The PDK used here is ASAP7 with modified .lib files: the timing, capacitance and power values were changed, while the .lef, .gds and wire RC files are unchanged. All results below are for the modified .lib, and differ from what the original PDK gives.

$ cat src/rtl/pipe_ctrl.sv
// Central sequencing controller for the 5-stage pipeline: stage enables, flushes,
// PC control, data-request gating, halt and wrapping performance counters.
module pipe_ctrl #(
   parameter int REG_W = 5,
   parameter int CNT_W = 32
) (
   input  logic             CLK,
   input  logic             nRST,
   input  logic             ihit,
   input  logic             dhit,
   input  logic             mem_req,
   input  logic             mem_halt,
   input  logic             ex_memread,
   input  logic [REG_W-1:0] ex_rd,
   input  logic [REG_W-1:0] id_rs,
   input  logic [REG_W-1:0] id_rt,
   input  logic             id_uses_rt,
   input  logic             ex_branch_taken,
   input  logic             id_jump,
   output logic             pc_en,
   output logic [1:0]       pc_sel,
   output logic             ifid_en,
   output logic             idex_en,
   output logic             exmem_en,
   output logic             memwb_en,
   output logic             ifid_flush,
   output logic             idex_flush,
   output logic             dmem_gate,
   output logic             halted,
   output logic [CNT_W-1:0] stall_cnt,
   output logic [CNT_W-1:0] flush_cnt
);

   typedef enum logic [1:0] {RUN, DDONE, HALT} state_t;

   state_t           r_state;
   logic [CNT_W-1:0] r_stall_cnt;
   logic [CNT_W-1:0] r_flush_cnt;
   logic             w_adv;
   logic             w_lu;

   always_comb begin
      w_adv = 1'b0;
      case (r_state)
         RUN:     w_adv = ihit & (~mem_req | dhit);
         DDONE:   w_adv = ihit;
         default: w_adv = 1'b0;
      endcase
   end

   assign w_lu = ex_memread & (ex_rd != '0) &
                 ((ex_rd == id_rs) | (id_uses_rt & (ex_rd == id_rt)));

   // Hazard resolution only matters on advancing cycles; frozen stages keep their inputs stable.
   always_comb begin
      pc_en      = 1'b0;
      pc_sel     = 2'b00;
      ifid_en    = 1'b0;
      idex_en    = 1'b0;
      exmem_en   = 1'b0;
      memwb_en   = 1'b0;
      ifid_flush = 1'b0;
      idex_flush = 1'b0;
      if (w_adv) begin
         pc_en    = 1'b1;
         ifid_en  = 1'b1;
         idex_en  = 1'b1;
         exmem_en = 1'b1;
         memwb_en = 1'b1;
         if (ex_branch_taken) begin
            pc_sel     = 2'b01;
            ifid_flush = 1'b1;
            idex_flush = 1'b1;
         end else if (w_lu) begin
            pc_en      = 1'b0;
            ifid_en    = 1'b0;
            idex_flush = 1'b1;
         end else if (id_jump) begin
            pc_sel     = 2'b10;
            ifid_flush = 1'b1;
         end
      end
   end

   assign dmem_gate = (r_state == RUN);
   assign halted    = (r_state == HALT);
   assign stall_cnt = r_stall_cnt;
   assign flush_cnt = r_flush_cnt;

   // DDONE remembers a finished data access so the request is masked until fetch catches up.
   always_ff @(posedge CLK or negedge nRST) begin
      if (!nRST) begin
         r_state     <= RUN;
         r_stall_cnt <= '0;
         r_flush_cnt <= '0;
      end else begin
         case (r_state)
            RUN: begin
               if (mem_req & dhit & ~ihit)
                  r_state <= DDONE;
               else if (w_adv & mem_halt)
                  r_state <= HALT;
            end
            DDONE: begin
               if (ihit)
                  r_state <= RUN;
            end
            default: r_state <= HALT;
         endcase
         if (!w_adv && r_state != HALT)
            r_stall_cnt <= r_stall_cnt + 1'b1;
         if (w_adv && (ifid_flush || idex_flush))
            r_flush_cnt <= r_flush_cnt + 1'b1;
      end
   end

endmodule

$ cat config.mk
export PLATFORM = asap7
export DESIGN_NAME = pipe_ctrl
export DESIGN_NICKNAME = d
export VERILOG_FILES = /design/src/rtl/pipe_ctrl.sv
export SDC_FILE = /design/constraint.sdc
export NUM_CORES = 1
export LEC_CHECK = 0
export BUFFER_PORTS_ARGS = -buffer_cell BUFx2_ASAP7_75t_R
export CORE_MARGIN = 0.75
export CORE_UTILIZATION = 60
export CORNER = TC
export CTS_BUF_LIST = BUFx8_ASAP7_75t_R
export CTS_CLUSTER_DIAMETER = 30
export DETAILED_ROUTE_END_ITERATION = 10
export PLACE_DENSITY = 0.89
export SLEW_MARGIN = 30
export SYNTH_ARGS = -nofsm -noshare
export SYNTH_HDL_FRONTEND = slang
export SYNTH_SLANG_ARGS = --single-unit
export TC_NLDM_LIB_FILES = /design/modified/asap7sc7p5t_AO_RVT_TT_nldm_211120.lib /design/modified/asap7sc7p5t_INVBUF_RVT_TT_nldm_220122.lib /design/modified/asap7sc7p5t_OA_RVT_TT_nldm_211120.lib /design/modified/asap7sc7p5t_SIMPLE_RVT_TT_nldm_211120.lib /design/modified/asap7sc7p5t_SEQ_RVT_TT_nldm_220123.lib
$ cat constraint.sdc
# times in ps, capacitances in fF
create_clock -name CLK -period 780 [get_ports CLK]
set_input_delay 0 -clock CLK [delete_from_list [all_inputs] [get_ports CLK]]
set_output_delay 0 -clock CLK [all_outputs]
set_load 3 [all_outputs]
$ cat asap7_excerpts/config.mk
# Some lines of asap7/config.mk
# A value set with ?= is a default, which the design's own settings replace.
export DONT_USE_CELLS          = *x1p*_ASAP7* *xp*_ASAP7*
export DONT_USE_CELLS          += SDF* ICG*
export IO_PLACER_H             ?= M4
export IO_PLACER_V             ?= M5
export PLACE_DENSITY ?= 0.60
export MIN_ROUTING_LAYER       ?= M2
export MIN_CLK_ROUTING_LAYER   ?= M4
export MAX_ROUTING_LAYER       ?= M7
$ cat asap7_excerpts/tech.lef
# Some lines of asap7/lef/asap7_tech_1x_201209.lef
LAYER M2
  TYPE ROUTING ;
  DIRECTION HORIZONTAL ;
  WIDTH 0.018 ;
  PITCH 0.045 0.036 ;
END M2
LAYER M3
  TYPE ROUTING ;
  DIRECTION VERTICAL ;
  PITCH 0.036 ;
  WIDTH 0.018 ;
END M3
LAYER M4
  TYPE ROUTING ;
  DIRECTION HORIZONTAL ;
  PITCH 0.048 ;
  WIDTH 0.024 ;
END M4
LAYER M5
  TYPE ROUTING ;
  DIRECTION VERTICAL ;
  PITCH 0.048 ;
  WIDTH 0.024 ;
END M5
LAYER M6
  TYPE ROUTING ;
  DIRECTION HORIZONTAL ;
  PITCH 0.064 ;
  WIDTH 0.032 ;
END M6
LAYER M7
  TYPE ROUTING ;
  DIRECTION VERTICAL ;
  PITCH 0.064 ;
  WIDTH 0.032 ;
  TYPE ROUTING ;
  DIRECTION VERTICAL ;
END M7
# Some lines of asap7/lef/asap7sc7p5t_28_R_1x_220121a.lef
SITE asap7sc7p5t
  CLASS CORE ;
  SIZE 0.054 BY 0.270 ;
END asap7sc7p5t
$ cat asap7_excerpts/setRC.tcl
# Some lines of asap7/setRC.tcl
# kohm/um and fF/um, for estimates until the routed wires are extracted.
set_layer_rc -layer M2 -resistance 4.62311E-02 -capacitance 1.84542E-01
set_layer_rc -layer M3 -resistance 3.63251E-02 -capacitance 1.53955E-01
set_layer_rc -layer M4 -resistance 2.03083E-02 -capacitance 1.89434E-01
set_layer_rc -layer M5 -resistance 1.93005E-02 -capacitance 1.71593E-01
set_layer_rc -layer M6 -resistance 1.18619E-02 -capacitance 1.76146E-01
set_layer_rc -layer M7 -resistance 1.25311E-02 -capacitance 1.47030E-01
set_wire_rc -signal -resistance 3.23151E-02 -capacitance 1.73323E-01
set_wire_rc -clock -resistance 5.13971E-02 -capacitance 1.44549E-01
$ cat asap7_excerpts/modified/cells.lib
/* Modified .lib (not the original ASAP7 values) */
/* An excerpt, not the whole library; the values are the modified ones that the flow read. Cells:
   for some kinds of gate, the type with the most total area after synthesis of run 1. It also
   covers part of the worst setup path after synthesis of run 1. Delay tables are given for some
   arcs of that path, cut to the rows and columns near its slews and loads. Of an arc's conditions,
   only those that set its delay on the path are kept. Further tables are examples, with their first
   few index points only. Units and nominal conditions, the same in each file, are given once.
   Everything else is left out. */
/* /design/modified/asap7sc7p5t_AO_RVT_TT_nldm_211120.lib (modified) */
library (asap7sc7p5t_AO_RVT_TT_nldm_211120) {
  delay_model : table_lookup;
  capacitive_load_unit (1,ff);
  leakage_power_unit : "1pW";
  time_unit : "1ps";
  voltage_unit : "1V";
  input_threshold_pct_fall : 50;
  input_threshold_pct_rise : 50;
  nom_voltage : 0.7;
  output_threshold_pct_fall : 50;
  output_threshold_pct_rise : 50;
  slew_lower_threshold_pct_fall : 10;
  slew_lower_threshold_pct_rise : 10;
  slew_upper_threshold_pct_fall : 90;
  slew_upper_threshold_pct_rise : 90;
  lu_table_template (delay_template_7x7_x1) {
    variable_1 : input_net_transition;
    variable_2 : total_output_net_capacitance;
  }
  cell (AO21x1_ASAP7_75t_R) {
    area : 0.08748;
    leakage_power () {
      value : 224.466;
    }
    pin (Y) {
      direction : output;
      function : "(A1 * A2) + (B)";
      timing () {
        related_pin : "A1";
        timing_sense : positive_unate;
        timing_type : combinational;
        cell_rise (delay_template_7x7_x1) {
          index_1 ("5, 10, 20");
          index_2 ("0.72, 1.44, 2.88");
          values ( \
            "17.6699, 21.1381, 27.4401", \
            "18.844, 22.3105, 28.6067", \
            "21.0007, 24.4709, 30.7799" \
          );
        }
      }
    }
    pin (A1) {
      direction : input;
      capacitance : 0.43926;
    }
    pin (A2) {
      direction : input;
      capacitance : 0.450316;
    }
    pin (B) {
      direction : input;
      capacitance : 0.450882;
    }
  }
}
/* /design/modified/asap7sc7p5t_INVBUF_RVT_TT_nldm_220122.lib (modified) */
library (asap7sc7p5t_INVBUF_RVT_TT_nldm_211120) {
  lu_table_template (delay_template_7x7_x1) {
    variable_1 : input_net_transition;
    variable_2 : total_output_net_capacitance;
  }
  power_lut_template (power_template_7x7_x1) {
    variable_1 : input_transition_time;
    variable_2 : total_output_net_capacitance;
  }
  cell (BUFx2_ASAP7_75t_R) {
    area : 0.0729;
    leakage_power () {
      value : 388.814;
    }
    pin (Y) {
      direction : output;
      function : "A";
    }
    pin (A) {
      direction : input;
      capacitance : 0.448794;
    }
  }
  cell (BUFx3_ASAP7_75t_R) {
    area : 0.08748;
    pin (Y) {
      direction : output;
      function : "A";
      timing () {
        related_pin : "A";
        timing_sense : positive_unate;
        timing_type : combinational;
        cell_fall (delay_template_7x7_x1) {
          index_1 ("10, 20");
          index_2 ("2.88, 5.76, 11.52");
          values ( \
            "18.3041, 21.648, 27.5866", \
            "21.5704, 24.8958, 30.6837" \
          );
        }
      }
    }
    pin (A) {
      direction : input;
      capacitance : 0.528856;
    }
  }
  cell (INVx1_ASAP7_75t_R) {
    area : 0.04374;
    leakage_power () {
      value : 109.991;
    }
    pin (Y) {
      direction : output;
      function : "!A";
      timing () {
        related_pin : "A";
        timing_sense : negative_unate;
        timing_type : combinational;
        cell_rise (delay_template_7x7_x1) {
          index_1 ("5, 10, 20");
          index_2 ("0.72, 1.44, 2.88");
          values ( \
            "8.70301, 12.4, 19.6251", \
            "10.9612, 14.636, 21.8143", \
            "14.6074, 19.2384, 26.6674" \
          );
        }
      }
      internal_power () {
        related_pin : "A";
        rise_power (power_template_7x7_x1) {
          index_1 ("5, 10, 20");
          index_2 ("0.72, 1.44, 2.88");
          values ( \
            "0.166559, 0.170917, 0.173861", \
            "0.159245, 0.163356, 0.164615", \
            "0.15668, 0.159279, 0.164445" \
          );
        }
      }
    }
    pin (A) {
      direction : input;
      capacitance : 0.495942;
    }
  }
}
/* /design/modified/asap7sc7p5t_OA_RVT_TT_nldm_211120.lib (modified) */
library (asap7sc7p5t_OA_RVT_TT_nldm_211120) {
  lu_table_template (delay_template_7x7_x1) {
    variable_1 : input_net_transition;
    variable_2 : total_output_net_capacitance;
  }
  cell (OAI21x1_ASAP7_75t_R) {
    area : 0.11664;
    leakage_power () {
      value : 210.127;
    }
    pin (Y) {
      direction : output;
      function : "(!A1 * !A2) + (!B)";
      timing () {
        related_pin : "A1";
        timing_sense : negative_unate;
        timing_type : combinational;
        cell_rise (delay_template_7x7_x1) {
          index_1 ("5, 10");
          index_2 ("0.72, 1.44");
          values ( \
            "9.40176, 11.9951", \
            "10.7822, 13.4016" \
          );
        }
      }
    }
    pin (A1) {
      direction : input;
      capacitance : 0.845424;
    }
    pin (A2) {
      direction : input;
      capacitance : 0.723898;
    }
    pin (B) {
      direction : input;
      capacitance : 0.950524;
    }
  }
}
/* /design/modified/asap7sc7p5t_SIMPLE_RVT_TT_nldm_211120.lib (modified) */
library (asap7sc7p5t_SIMPLE_RVT_TT_nldm_211120) {
  lu_table_template (delay_template_7x7_x1) {
    variable_1 : input_net_transition;
    variable_2 : total_output_net_capacitance;
  }
  power_lut_template (power_template_7x7_x1) {
    variable_1 : input_transition_time;
    variable_2 : total_output_net_capacitance;
  }
  cell (AND2x2_ASAP7_75t_R) {
    area : 0.08748;
    leakage_power () {
      value : 290.585;
    }
    pin (Y) {
      direction : output;
      function : "(A * B)";
      timing () {
        related_pin : "A";
        timing_sense : positive_unate;
        timing_type : combinational;
        cell_rise (delay_template_7x7_x1) {
          index_1 ("5, 10, 20");
          index_2 ("1.44, 2.88, 5.76");
          values ( \
            "20.6027, 24.4018, 31.0024", \
            "21.8869, 25.6746, 32.3006", \
            "24.3346, 28.1157, 34.7249" \
          );
        }
      }
    }
    pin (A) {
      direction : input;
      capacitance : 0.463993;
    }
    pin (B) {
      direction : input;
      capacitance : 0.505269;
    }
  }
  cell (NAND2x1_ASAP7_75t_R) {
    area : 0.08748;
    leakage_power () {
      value : 196.156;
    }
    pin (Y) {
      direction : output;
      function : "(!A) + (!B)";
      timing () {
        related_pin : "A";
        timing_sense : negative_unate;
        timing_type : combinational;
        cell_rise (delay_template_7x7_x1) {
          index_1 ("5, 10");
          index_2 ("0.72, 1.44, 2.88");
          values ( \
            "10.4809, 13.4747, 19.314", \
            "12.2134, 15.3055, 21.1254" \
          );
        }
      }
    }
    pin (A) {
      direction : input;
      capacitance : 0.841656;
    }
    pin (B) {
      direction : input;
      capacitance : 0.841781;
    }
  }
  cell (NOR2x1_ASAP7_75t_R) {
    area : 0.08748;
    leakage_power () {
      value : 188.744;
    }
    pin (Y) {
      direction : output;
      function : "(!A * !B)";
      timing () {
        related_pin : "A";
        timing_sense : negative_unate;
        timing_type : combinational;
        cell_rise (delay_template_7x7_x1) {
          index_1 ("5, 10, 20");
          index_2 ("0.72, 1.44");
          values ( \
            "9.59102, 12.4904", \
            "11.1448, 14.0671", \
            "13.6119, 16.8636" \
          );
        }
      }
    }
    pin (A) {
      direction : input;
      capacitance : 1.01137;
    }
    pin (B) {
      direction : input;
      capacitance : 1.02735;
    }
  }
  cell (OR4x1_ASAP7_75t_R) {
    area : 0.10206;
    leakage_power () {
      value : 166.995;
    }
    pin (Y) {
      direction : output;
      function : "(A) + (B) + (C) + (D)";
      timing () {
        related_pin : "D";
        timing_sense : positive_unate;
        timing_type : combinational;
        cell_fall (delay_template_7x7_x1) {
          index_1 ("5, 10, 20");
          index_2 ("0.72, 1.44");
          values ( \
            "46.9427, 52.1533", \
            "48.2363, 53.4308", \
            "50.6227, 55.844" \
          );
        }
      }
    }
    pin (A) {
      direction : input;
      capacitance : 0.554443;
    }
    pin (B) {
      direction : input;
      capacitance : 0.513225;
    }
    pin (C) {
      direction : input;
      capacitance : 0.509433;
    }
    pin (D) {
      direction : input;
      capacitance : 0.527526;
    }
  }
  cell (OR5x1_ASAP7_75t_R) {
    area : 0.11664;
    pin (Y) {
      direction : output;
      function : "(A) + (B) + (C) + (D) + (E)";
      timing () {
        related_pin : "E";
        timing_sense : positive_unate;
        timing_type : combinational;
        cell_fall (delay_template_7x7_x1) {
          index_1 ("20, 40");
          index_2 ("2.88, 5.76");
          values ( \
            "77.0826, 92.2625", \
            "81.2221, 96.4001" \
          );
        }
      }
    }
    pin (A) {
      direction : input;
      capacitance : 0.480495;
    }
    pin (B) {
      direction : input;
      capacitance : 0.43679;
    }
    pin (C) {
      direction : input;
      capacitance : 0.435246;
    }
    pin (D) {
      direction : input;
      capacitance : 0.435831;
    }
    pin (E) {
      direction : input;
      capacitance : 0.470528;
    }
  }
  cell (TIEHIx1_ASAP7_75t_R) {
    area : 0.04374;
    leakage_power () {
      value : 1.56953;
    }
    pin (H) {
      direction : output;
      function : "1";
    }
  }
  cell (XNOR2x1_ASAP7_75t_R) {
    area : 0.17496;
    pin (Y) {
      direction : output;
      function : "(A * B) + (!A * !B)";
      timing () {
        related_pin : "B";
        timing_sense : negative_unate;
        timing_type : combinational;
        when : "!A";
        cell_rise (delay_template_7x7_x1) {
          index_1 ("20, 40");
          index_2 ("0.72, 1.44, 2.88");
          values ( \
            "14.8116, 18.1246, 24.1607", \
            "18.5983, 22.5333, 29.4973" \
          );
        }
      }
    }
    pin (A) {
      direction : input;
      capacitance : 1.23084;
    }
    pin (B) {
      direction : input;
      capacitance : 1.22824;
    }
  }
  cell (XNOR2x2_ASAP7_75t_R) {
    area : 0.16038;
    leakage_power () {
      value : 674.13;
    }
    pin (Y) {
      direction : output;
      function : "(A * B) + (!A * !B)";
      internal_power () {
        related_pin : "B";
        when : "!A";
        rise_power (power_template_7x7_x1) {
          index_1 ("5, 10, 20");
          index_2 ("1.44, 2.88");
          values ( \
            "0.484794, 0.492554", \
            "0.480875, 0.488313", \
            "0.475103, 0.482541" \
          );
        }
      }
    }
    pin (A) {
      direction : input;
      capacitance : 0.787851;
    }
    pin (B) {
      direction : input;
      capacitance : 0.761682;
    }
  }
}
/* /design/modified/asap7sc7p5t_SEQ_RVT_TT_nldm_220123.lib (modified) */
library (asap7sc7p5t_SEQ_RVT_TT_nldm_220123) {
  lu_table_template (delay_template_7x7) {
    variable_1 : input_net_transition;
    variable_2 : total_output_net_capacitance;
  }
  power_lut_template (passive_power_template_7x1) {
    variable_1 : input_transition_time;
  }
  cell (DFFASRHQNx1_ASAP7_75t_R) {
    area : 0.37908;
    leakage_power () {
      value : 689.646;
    }
    pin (QN) {
      direction : output;
      function : "IQN";
      timing () {
        related_pin : "CLK";
        timing_sense : non_unate;
        timing_type : rising_edge;
        cell_fall (delay_template_7x7) {
          index_1 ("5, 10");
          index_2 ("1.44, 2.88, 5.76");
          values ( \
            "61.621, 71.2491, 85.484", \
            "63.4494, 73.0821, 87.317" \
          );
        }
      }
    }
    pin (CLK) {
      direction : input;
      capacitance : 0.337916;
      internal_power () {
        when : "(!D * !RESETN * !SETN * !QN)";
        rise_power (passive_power_template_7x1) {
          index_1 ("5, 10");
          values ( \
            "0.437903, 0.433137" \
          );
        }
      }
    }
    pin (D) {
      direction : input;
      capacitance : 0.410026;
    }
    pin (RESETN) {
      direction : input;
      capacitance : 0.540047;
    }
    pin (SETN) {
      direction : input;
      capacitance : 0.787999;
    }
    ff (IQN,IQNN) {
      clear : "!SETN";
      clocked_on : "CLK";
      next_state : "!D";
      preset : "!RESETN";
    }
  }
}
Results with the modified .lib:
* Cells and area after synthesis of run 1, for the excerpt's cell types *
instances and area
  cell                          number  area of all instances (um2)
  DFFASRHQNx1                   66      25.019
  XNOR2x2                       55      8.821
  INVx1                         70      3.062
  OR4x1                         25      2.552
  AND2x2                        18      1.575
  OAI21x1                       13      1.516
  OR5x1                         8       0.933
  XNOR2x1                       4       0.700
  BUFx2                         9       0.656
  NOR2x1                        6       0.525
  AO21x1                        4       0.350
  BUFx3                         1       0.087
  NAND2x1                       1       0.087
  TIEHIx1                       1       0.044
  types not in the excerpt (8)  46      4.199
  all cells                     327     50.126

* Cell delays on the worst setup path before layout of run 1 *
Ideal clock, no wire load.

start of the path
  path kind = register to register
  launch clock arrival = 0.0 ps

arc by arc
  cell         pins       edge in and out  input transition (ps)  output load (fF)  cell delay (ps)  arrival at the output (ps)
  DFFASRHQNx1  CLK to QN  rise to fall     0.0                    3.35              71.7             71.7
  OR5x1        B to Y     fall to fall     43.6                   2.22              73.0             144.7
  OR5x1        E to Y     fall to fall     34.9                   3.31              82.4             227.1
  OR3x1        B to Y     fall to fall     44.0                   3.05              59.4             286.5
  OR2x2        A to Y     fall to fall     35.4                   3.92              46.5             333.0
  OR5x1        D to Y     fall to fall     25.3                   0.53              60.9             393.9
  BUFx3        A to Y     fall to fall     18.9                   4.33              22.9             416.8
  OR4x1        D to Y     fall to fall     12.9                   1.23              52.6             469.4
  XNOR2x1      B to Y     fall to rise     23.0                   0.41              13.9             483.3

at the end point
  data arrival time = 483.3 ps
  data required time = 750.0 ps
  setup slack = 266.7 ps

Results with the modified .lib:
==> results of run 1 <==
flip-flops by register name, indices dropped and copies added (netlist names):
register and cells:
stall_cnt 32, r_state 2, flush_cnt 32
area by class of cell:
| class | instances | area, µm² | share of cell area (%) |
|---|---|---|---|
| sequential | 66 | 25.0 | 38.9 |
| multi-input combinational | 180 | 21.3 | 33.0 |
| timing repair buffer | 107 | 7.95 | 12.3 |
| inverter | 70 | 3.06 | 4.76 |
| tie | 66 | 2.89 | 4.49 |
| clock buffer | 12 | 2.10 | 3.26 |
| tap | 66 | 1.92 | 2.99 |
| clock inverter | 2 | 0.146 | 0.227 |
what timing repair did:
| item | CTS | global route |
|---|---|---|
| hold buffers | 6 | 0 |
| setup buffers | 0 | 0 |
| hold endpoints to repair | 68 | 0 |
cell usage after synthesis:
library cell  instances
OA21x2                3
BUFx2                 9
AND4x1                1
AO21x1                4
AND3x1                3
XNOR2x2              55
OA211x2               1
OR4x1                25
BUFx3                 1
OR5x1                 8
NOR2x1                6
OR2x2                 7
AND5x1                1
AND2x2               18
DFFASRHQNx1          66
INVx1                70
OAI21x1              13
OR3x1                28
AOI21x1               2
TIEHIx1               1
NAND2x1               1
XNOR2x1               4
worst paths after layout:
kind                                     from             to  cells past startpoint
worst max-delay path             flush_cnt[1]  flush_cnt[25]                      7
worst max register to register   flush_cnt[1]  flush_cnt[25]                      7
max in group asynchronous                nRST  stall_cnt[22]                      2
min in group CLK                     mem_halt     r_state[1]                      4
worst min register to register  flush_cnt[12]  flush_cnt[12]                      1
worst min-delay path                     nRST   flush_cnt[0]                      2
worst max-delay path: cells and delay by family (launching register included):
kind             cells  cell delay, ps
AND/OR/NAND/NOR      6             426
flip-flops           1              80
XOR/XNOR             1              33
through the flow:
stage,instances,util (%),area [µm²]
final,569,79.1,64.3
after global routing,569,79.1,64.3
after CTS,569,79.1,64.3
after detailed placement,549,75.8,61.7
after global placement,547,75.5,61.4
after floorplan,392,-,53.0
logic make-up (layout without fill, tap and decap cells):
group,Yosys count,count (layout),synth area share (%)
simple gates,98,98,18.4
xor+xnor,59,59,19.0
other cells,1,66,0.0873
compound gates,23,23,5.03
flops,66,66,49.9
buf+inv,80,191,7.59
where the power goes:
group	internal, mW	total (mW)	leakage, nW	switching [mW]
Clock	0.0774	0.106	8.50	0.0283
Combinational	0.0302	0.0538	97.8	0.0235
Sequential	0.143	0.152	27.1	0.00936
Total	0.250	0.311	133	0.0611
per-layer routing:
| layer | vias up | wire, µm | track usage [%] |
|---|---|---|---|
| M4 | 54 | 88 | 4.08 |
| M5 | 0 | 37 | 3.64 |
| M2 | 1917 | 294 | 20.6 |
| M6 | 0 | 0 | 0 |
| M1 | 1308 | - | - |
| M3 | 211 | 474 | 21.4 |
| M7 | - | 0 | 0 |
==> flow_summary_export.csv, run 1 <==
group,metric,value,unit
clock_network,cts_resized,0,
power,powerDensity,4840,nW/µm²
drt,drtIter0Drc,143,
timing,maxSlewViolCount,0,
power,power_leakage,133,nW
layout,drive_gt1_share,40.8,%
layout,antenna_cells,0,
worst_setup_path,cpMostUsedCell,"OR5x1",
clock_network,cts_tree,"built",
clock_network,clk_pin_slew_worst_paths,12,ps
timing,fin_crit,560,ps
worst_setup_path,slowest_delay,94,ps
timing,worst_slew_pin_slew,201,ps
timing,tns,0,ps
clock_network,cts_num_sinks,66,
drt,wirelength,894,µm
floorplan,core_area,81.3,µm²
worst_setup_path,start_kind,"register",
timing,rsz0062_at_grt,"no",
grt,grt_first_pass_wirelength,1490,µm
timing,finalHoldViolCount,7,
run,max_cap_violations,0,
floorplan,dieWidth,10.6,µm
drt,vias,3490,
worst_setup_path,cp-end-kind,"register",
grt,grt_overflow,0,
min_path,worstHoldPathType,"primary input to async pin",
timing,maxSlewHeadroom,37.2,%
timing,finalSetupViolCount,0,
worst_setup_path,cp_slowest_cell,"OR5x1",
layout,fillers,381,
synthesis,ys_seq_area_share,49.9,%
synthesis,synth_cell_types,22,
place,dp_hpwl,695,µm
synthesis,avgSynthCellArea,0.153,µm²
floorplan,die_h,10.6,µm
timing,setup_slack,220,ps
floorplan,design.die.area,113,µm²
worst_setup_path,path_cells,"OR5x1 -> OR5x1 -> OR3x1 -> OR2x2 -> OR5x1 -> OR3x1 -> XNOR2x2",
worst_setup_path,path_class,"register to register",
floorplan,num_rows,33,
timing,whs,-0.824,ps
place,pre_cts_slack,226,ps
synthesis,synth_top_area_share,49.9,%
grt,grt_max_degree,67,
power,peakVddDrop,1.76,mV
worst_setup_path,crit_fanout,8,
layout,final_common_cell,"BUFx2",
timing,finalCritPeriodShare,71.8,%
run_status,violations,"hold timing",
clock_network,cts_buffers,9,
synthesis,ys_top_cells_by_area,"DFFASRHQNx1 (50%), XNOR2x2 (18%), INVx1 (6.1%), OR4x1 (5.1%), OR3x1 (4.9%)",
drt,ant_nets,0,
clock_network,insertion_delay,44,ps
worst_setup_path,crit_required,805,ps
synthesis,syn_area,50.1,µm²
clock_network,h-tree-depth,3,
worst_setup_path,cp.arrival,584,ps
drt,drc,0,
drt,dr.pass1.iters,3,
clock_network,cts_root_buf,"BUFx8",
synthesis,syn_inst,327,
grt,track_usage,10.1,%
place,io_buffer_count,99,
synthesis,synth-seq-cells,66,
drt,avgViaCountPerCell,6.13,
clock_network,clock_path_buffers,2,
drt,wire_per_inst,1.57,µm
floorplan,ios,100,
run_status,status,"finished, violations left",
synthesis,synth_top_area_cell,"DFFASRHQNx1",
power,total_power,0.311,mW
timing,timing.fmax,1790,MHz
grt,grt_pass1_vias,3444,
synthesis,yosys_warnings,1,
layout,mostFrequentLayoutCells,"BUFx2 (105), INVx1 (70), DFFASRHQNx1 (66), TIEHIx1 (66), XNOR2x2 (55)",
worst_setup_path,reg2reg_slack,220,ps
floorplan,start_util,61.6,%
place,gp_congestion,0.551,
layout,syn_to_final_growth,28.4,%
layout,layout.nets,525,
timing,finClkSkew,2.43,ps
No activity file was read; power rests on OpenSTA's default activity.
==> run 2: changes to the inputs <==
--- a/config.mk
+++ b/config.mk
@@ -5,14 +5,15 @@
 export SDC_FILE = /design/constraint.sdc
 export NUM_CORES = 1
 export LEC_CHECK = 0
+export ABC_AREA = 1
 export BUFFER_PORTS_ARGS = -buffer_cell BUFx2_ASAP7_75t_R
 export CORE_MARGIN = 0.75
-export CORE_UTILIZATION = 60
+export CORE_UTILIZATION = 53
 export CORNER = TC
 export CTS_BUF_LIST = BUFx8_ASAP7_75t_R
 export CTS_CLUSTER_DIAMETER = 30
 export DETAILED_ROUTE_END_ITERATION = 10
-export PLACE_DENSITY = 0.89
+export PLACE_DENSITY = 0.81
 export SLEW_MARGIN = 30
 export SYNTH_ARGS = -nofsm -noshare
 export SYNTH_HDL_FRONTEND = slang
==> constraint.sdc (replaced) <==
# times in ps, capacitances in fF
create_clock -name CLK -period 470 [get_ports CLK]
set_input_delay 0 -clock CLK [delete_from_list [all_inputs] [get_ports CLK]]
set_output_delay 0 -clock CLK [all_outputs]
set_load 3 [all_outputs]
Results with the modified .lib:
==> run 2 against run 1 <==
The run now ends clean. Register-to-register slack worse by 120 ps. Clock-buffer cell count down 1. Clock power up 62%. Critical path type unchanged. Critical endpoint is now flush_cnt[27]. Largest power group unchanged.
==> flow_summary_export.csv, run 2 <==
group,metric,value,unit
power,swShare,31.0,%
layout,multiInputGateArea,37.8,µm²
power,peakVddDrop,3.29,mV
power,powerDensity,10300,nW/µm²
timing,tns,0,ps
drt,wirelength,1250,µm
floorplan,start_util,53.6,%
layout,fillers,673,
power,pwr-share-clk,20.0,%
timing,maxSlewViolCount,0,
synthesis,yosysMostFrequentCell,"INVx1",
worst_setup_path,path_cells,"INVx2 -> OR3x1 -> NAND2x2 -> INVx4 -> OAI21x1 -> NAND2x2 -> INVx3 -> OAI21x1",
worst_setup_path,cp.arrival,399,ps
synthesis,synth-seq-cells,66,
synthesis,synth_top_area_share,36.1,%
synthesis,synth_top_area_cell,"DFFASRHQNx1",
floorplan,dieWidth,12.9,µm
clock_network,clk_pin_slew_worst_paths,13,ps
grt,track_usage,9.55,%
worst_setup_path,cp-end-kind,"register",
timing,finalSetupViolCount,0,
synthesis,syn_area,69.2,µm²
layout,layout.nets,700,
clock_network,clock_path_buffers,2,
clock_network,insertion_delay,45,ps
clock_network,cts_num_sinks,66,
timing,worst_slew_pin_slew,132,ps
power,pwr-share-seq,40.4,%
layout,final_common_cell,"BUFx2",
power,p_sw,0.267,mW
grt,grt_max_degree,67,
worst_setup_path,crit_fanout,25,
drt,avgViaCountPerCell,6.33,
place,dp_hpwl,969,µm
power,combinationalPowerShare,39.6,%
worst_setup_path,start_kind,"register",
drt,vias,4831,
drt,ant_nets,0,
floorplan,ios,100,
synthesis,ys_seq_area_share,36.1,%
floorplan,design.die.area,167,µm²
layout,antenna_cells,0,
grt,grt_first_pass_wirelength,2060,µm
timing,finalCritPeriodShare,79.5,%
timing,rsz0062_at_grt,"no",
synthesis,synth-main-ff-cell,"DFFASRHQNx1",
floorplan,die_h,12.9,µm
place,io_buffer_count,99,
drt,drc,0,
grt,grt_pass1_vias,4648,
synthesis,synth_cell_types,27,
timing,finalHoldViolCount,0,
worst_setup_path,cp_slowest_cell,"NAND2x2",
power,total_power,0.862,mW
synthesis,async_flop_share,100,%
timing,fin_crit,374,ps
worst_setup_path,crit_required,495,ps
min_path,worstHoldPathType,"primary input to register",
timing,timing.fmax,2680,MHz
floorplan,core_area,129,µm²
clock_network,cts_buffers,9,
synthesis,yosys_warnings,1,
clock_network,cts_tree,"built",
layout,register_area,25.0,µm²
drt,drtIter0Drc,112,
drt,wire_per_inst,1.64,µm
layout,syn_to_final_growth,20.8,%
timing,maxSlewHeadroom,58.7,%
timing,finClkSkew,2.76,ps
synthesis,ys_top_cells_by_area,"DFFASRHQNx1 (36%), OAI21x1 (12%), XOR2x2 (12%), NOR2x1 (6.3%), NAND2x1 (6.2%)",
layout,mostFrequentLayoutCells,"BUFx2 (106), INVx1 (86), OAI21x1 (69)",
power,power.internal,0.595,mW
run,max_cap_violations,0,
clock_network,cts_root_buf,"BUFx8",
drt,dr.pass1.iters,4,
synthesis,synth_common_cells,"INVx1 (86), OAI21x1 (69), DFFASRHQNx1 (66), NOR2x1 (50), XOR2x2 (50)",
worst_setup_path,slowest_delay,79,ps
layout,drive_gt1_share,31.4,%
synthesis,syn_inst,510,
grt,grt_overflow,0,
run_status,status,"completed",
synthesis,avgSynthCellArea,0.136,µm²
power,power_leakage,152,nW
floorplan,num_rows,42,
timing,whs,0.445,ps
place,gp_congestion,0.561,
clock_network,h-tree-depth,3,
worst_setup_path,path_class,"register to register",
## run 2: final timing paths
kind,slack [ps],cells past startpoint,to,start
max,96,8,flush_cnt[27],r_state[0]
min,0.4,4,flush_cnt[28],id_jump
max reg2reg,96,8,flush_cnt[27],r_state[0]
min reg2reg,57,1,flush_cnt[12],flush_cnt[12]
max in group asynchronous,440,5,flush_cnt[16],nRST
min in group asynchronous,6,5,flush_cnt[29],nRST
## run 2: cell type report
type,instances,area share (%)
multi-input cells,324,45.2
flip-flops and latches,66,29.9
repair buffers,112,10.6
inverters,96,5.25
tie cells,66,3.45
well taps,84,2.93
clock buffers,11,2.30
clock inverters,4,0.366
## run 2: routing by layer
| layer | global-route usage [%] | routed length (µm) | up-vias |
|---|---|---|---|
| M1 | - | - | 1837 |
| M2 | 20.1 | 451 | 2624 |
| M3 | 19.9 | 635 | 296 |
| M4 | 2.81 | 99 | 74 |
| M5 | 3.88 | 65 | 0 |
| M6 | 0 | 0 | 0 |
| M7 | 0 | 0 | - |
## run 2: timing repair
item / 4_1_cts / 5_1_grt
hold buffers: 4 / 3
setup endpoints to repair: 0 / 0
gates resized for setup: 0 / 0
endpoints found under the hold margin: 68 / 66
setup buffers: 0 / 0
## run 2: through the flow
step,instance area (µm²),utilization [%],setup slack [ps],std cells
global route,83.6,64.7,80.4,763
detailed placement,79.9,61.9,91.4,737
finish,83.6,64.7,96.5,763
CTS,82.4,63.8,96.2,756
global placement,79.9,61.9,96.8,737
floorplan,72.1,-,163,575
## run 2: kinds of logic (layout without fill, tap and decap cells)
kind of cell | Yosys count | count (layout) | share of synthesized area (%)
AOI/OAI and AO/OA | 88 | 88 | 14.4
other | 1 | 66 | 0.0632
DFF | 66 | 66 | 36.1
xor gates and xnor gates | 59 | 59 | 13.7
and+or+nand+nor | 177 | 177 | 26.5
buffers and inverters | 119 | 223 | 9.18
## run 2: worst max-delay path: cells and delay by family, from the launching register on
family          cells  cell delay (ps)
simple gates        3              132
buf+inv             3               87
flops               1               69
compound gates      2               61
## run 2: power groups by stage
stage / clock network, mW / logic [mW] / registers (mW)
floorplan: 0 / 0.275 / 0.337
global placement: 0 / 0.332 / 0.351
detailed placement: 0 / 0.337 / 0.353
CTS: 0.174 / 0.339 / 0.349
global route: 0.179 / 0.357 / 0.352
finish: 0.172 / 0.342 / 0.348
==> run 3: changes to the inputs <==
==> constraint.sdc (replaced) <==
# times in ps, capacitances in fF
create_clock -name CLK -period 330 [get_ports CLK]
set_input_delay 0 -clock CLK [delete_from_list [all_inputs] [get_ports CLK]]
set_output_delay 0 -clock CLK [all_outputs]
set_load 3 [all_outputs]
Results with the modified .lib:
==> run 3 against run 2 <==
Non-clock buffer count up 17. Core utilization rose by 1.0 points. Critical path depth unchanged. Clock skew decreased by 0.48 ps. Wire length is 2.2% higher. Final area rose by 1.6%. Worst setup slack got worse by 84 ps. Global-route usage is 0.41 points higher. Via count increased by 1.3%. Critical endpoint is now idex_flush. Clock power grew 31%. Die area unchanged. Sequential power up 41%.
==> flow_summary_export.csv, run 3 (synthesis results as in run 2) <==
group,metric,value,unit
run_status,status,"completed",
worst_setup_path,slowest_delay,68,ps
clock_network,insertion_delay,45,ps
power,powerDensity,14600,nW/µm²
worst_setup_path,cp_slowest_cell,"DFFASRHQNx1",
worst_setup_path,cpMostUsedCell,"INVx2",
floorplan,design.die.area,167,µm²
clock_network,clk_pin_slew_worst_paths,11,ps
power,power_leakage,159,nW
drt,vias,4894,
grt,grt_overflow,0,
timing,whs,2.83,ps
drt,wirelength,1280,µm
timing,finalHoldViolCount,0,
clock_network,cts_buffers,9,
worst_setup_path,endpoint,"idex_flush",
floorplan,start_util,53.6,%
clock_network,clock_path_buffers,2,
layout,fin_area,85.0,µm²
timing,finClkSkew,2.29,ps
worst_setup_path,cp.arrival,317,ps
floorplan,core_area,129,µm²
drt,wire_per_inst,1.64,µm
worst_setup_path,crit_fanout,26,
layout,antenna_cells,0,
place,dpl_cell_area,81.3,µm²
drt,drc,0,
timing,fin_crit,317,ps
layout,mostFrequentLayoutCells,"BUFx2 (108), INVx1 (87), OAI21x1 (69)",
worst_setup_path,reg2reg_from,"r_state[0]",
floorplan,dieWidth,12.9,µm
timing,timing.fmax,3150,MHz
worst_setup_path,ff2ff_path_depth,10,
place,pre_cts_slack,20.8,ps
power,peakVddDrop,4.48,mV
timing,worst_slew_pin_slew,75.9,ps
drt,dr.pass1.iters,4,
grt,track_usage,9.96,%
timing,maxSlewViolCount,0,
clock_network,cts_tree,"built",
worst_setup_path,critPathTopFamily,"buffers and inverters",
place,gp_congestion,0.563,
floorplan,ios,100,
power,total_power,1.24,mW
worst_setup_path,r2r_end,"stall_cnt[9]",
worst_setup_path,path_cells,"INVx2 -> OR3x1 -> NAND2x2 -> INVx4 -> OAI21x1 -> INVx2 -> BUFx10 -> BUFx2",
floorplan,die_h,12.9,µm
layout,syn_to_final_growth,22.8,%
run,max_cap_violations,0,
worst_setup_path,cp_num_buf_inv,5,
worst_setup_path,cp-end-kind,"output pin",
clock_network,cts_root_buf,"BUFx8",
timing,finalSetupViolCount,0,
timing,setup_slack,12.7,ps
clock_network,h-tree-depth,3,
timing,maxSlewHeadroom,76.3,%
worst_setup_path,critPathLaunch,"r_state[0]",
timing,tns,0,ps
grt,grt_first_pass_wirelength,2160,µm
timing,finalCritPeriodShare,96.2,%
grt,grt_max_degree,67,
worst_setup_path,cp.depth,8,
worst_setup_path,reg2reg_slack,18,ps
clock_network,cts_num_sinks,66,
worst_setup_path,start_kind,"register",
worst_setup_path,path_class,"register to output pin",
min_path,worstHoldPathType,"primary input to register",
drt,avgViaCountPerCell,6.27,
floorplan,num_rows,42,
place,io_buffer_count,99,
layout,drive_gt1_share,32.9,%
layout,final_common_cell,"BUFx2",
drt,drtIter0Drc,31,
grt,grt_pass1_vias,4862,
worst_setup_path,crit_required,330,ps
place,dp_hpwl,984,µm
drt,ant_nets,0,
timing,rsz0062_at_grt,"yes",
layout,layout.nets,717,
## run 3: cell count changes in the layout (fill, tap and decap cells not counted), sizes merged
cell	change
INV	+1
BUF	+16
## run 3: worst min-delay path by stage
stage / startpoint / depth (start not counted) / slack (ps) / end
finish: mem_halt / 4 / 3 / r_state[1]
global route: mem_halt / 4 / 2 / r_state[1]
CTS: mem_halt / 4 / 1 / r_state[1]
detailed placement: mem_halt / 3 / 36 / r_state[1]
global placement: ihit / 3 / 35 / r_state[0]
floorplan: nRST / 0 / -22 / flush_cnt[0]
## run 3: what timing repair did
item,4_1_cts,5_1_grt
setup buffers,0,3
endpoints found under the setup margin,0,3
hold buffers,5,4
hold endpoints to repair,62,35
gates resized for setup,0,4
## run 3: layout make-up
type | count | area, µm²
clock buffers | 10 | 1.75
repair buffers | 129 | 10.4
flip-flops and latches | 66 | 25.0
inverters | 96 | 4.40
fillers | 713 | 44.3
multi-input cells | 324 | 37.8
well taps | 84 | 2.45
clock inverters | 5 | 0.277
tie cells | 66 | 2.89
## run 3: per-layer routing
metal  vias to the layer above  track usage (%)  wire length (µm)
M1                        1871                -                 -
M2                        2673             21.8               465
M3                         278             20.8               665
M4                          72             2.71                98
M5                           0             3.32                49
M6                           0                0                 0
M7                           -                0                 0
## run 3: tightest hold or removal path, stage by stage
cell and delay (ps):
BUFx2 13, BUFx2 14, AO21x1 19, AND3x1 14
## run 3: metrics by stage
step / instances / util, %
global placement: 751 / 62.9
finish: 780 / 65.8
global route: 780 / 65.8
CTS: 771 / 64.7
floorplan: 575 / -
detailed placement: 751 / 62.9
## run 3: power breakdown
group	internal [mW]	leakage (nW)	total (mW)	switching, mW
clock	0.155	7.30	0.226	0.0706
sequential	0.429	25.5	0.489	0.0603
combinational	0.273	126	0.523	0.250
total	0.857	159	1.24	0.381
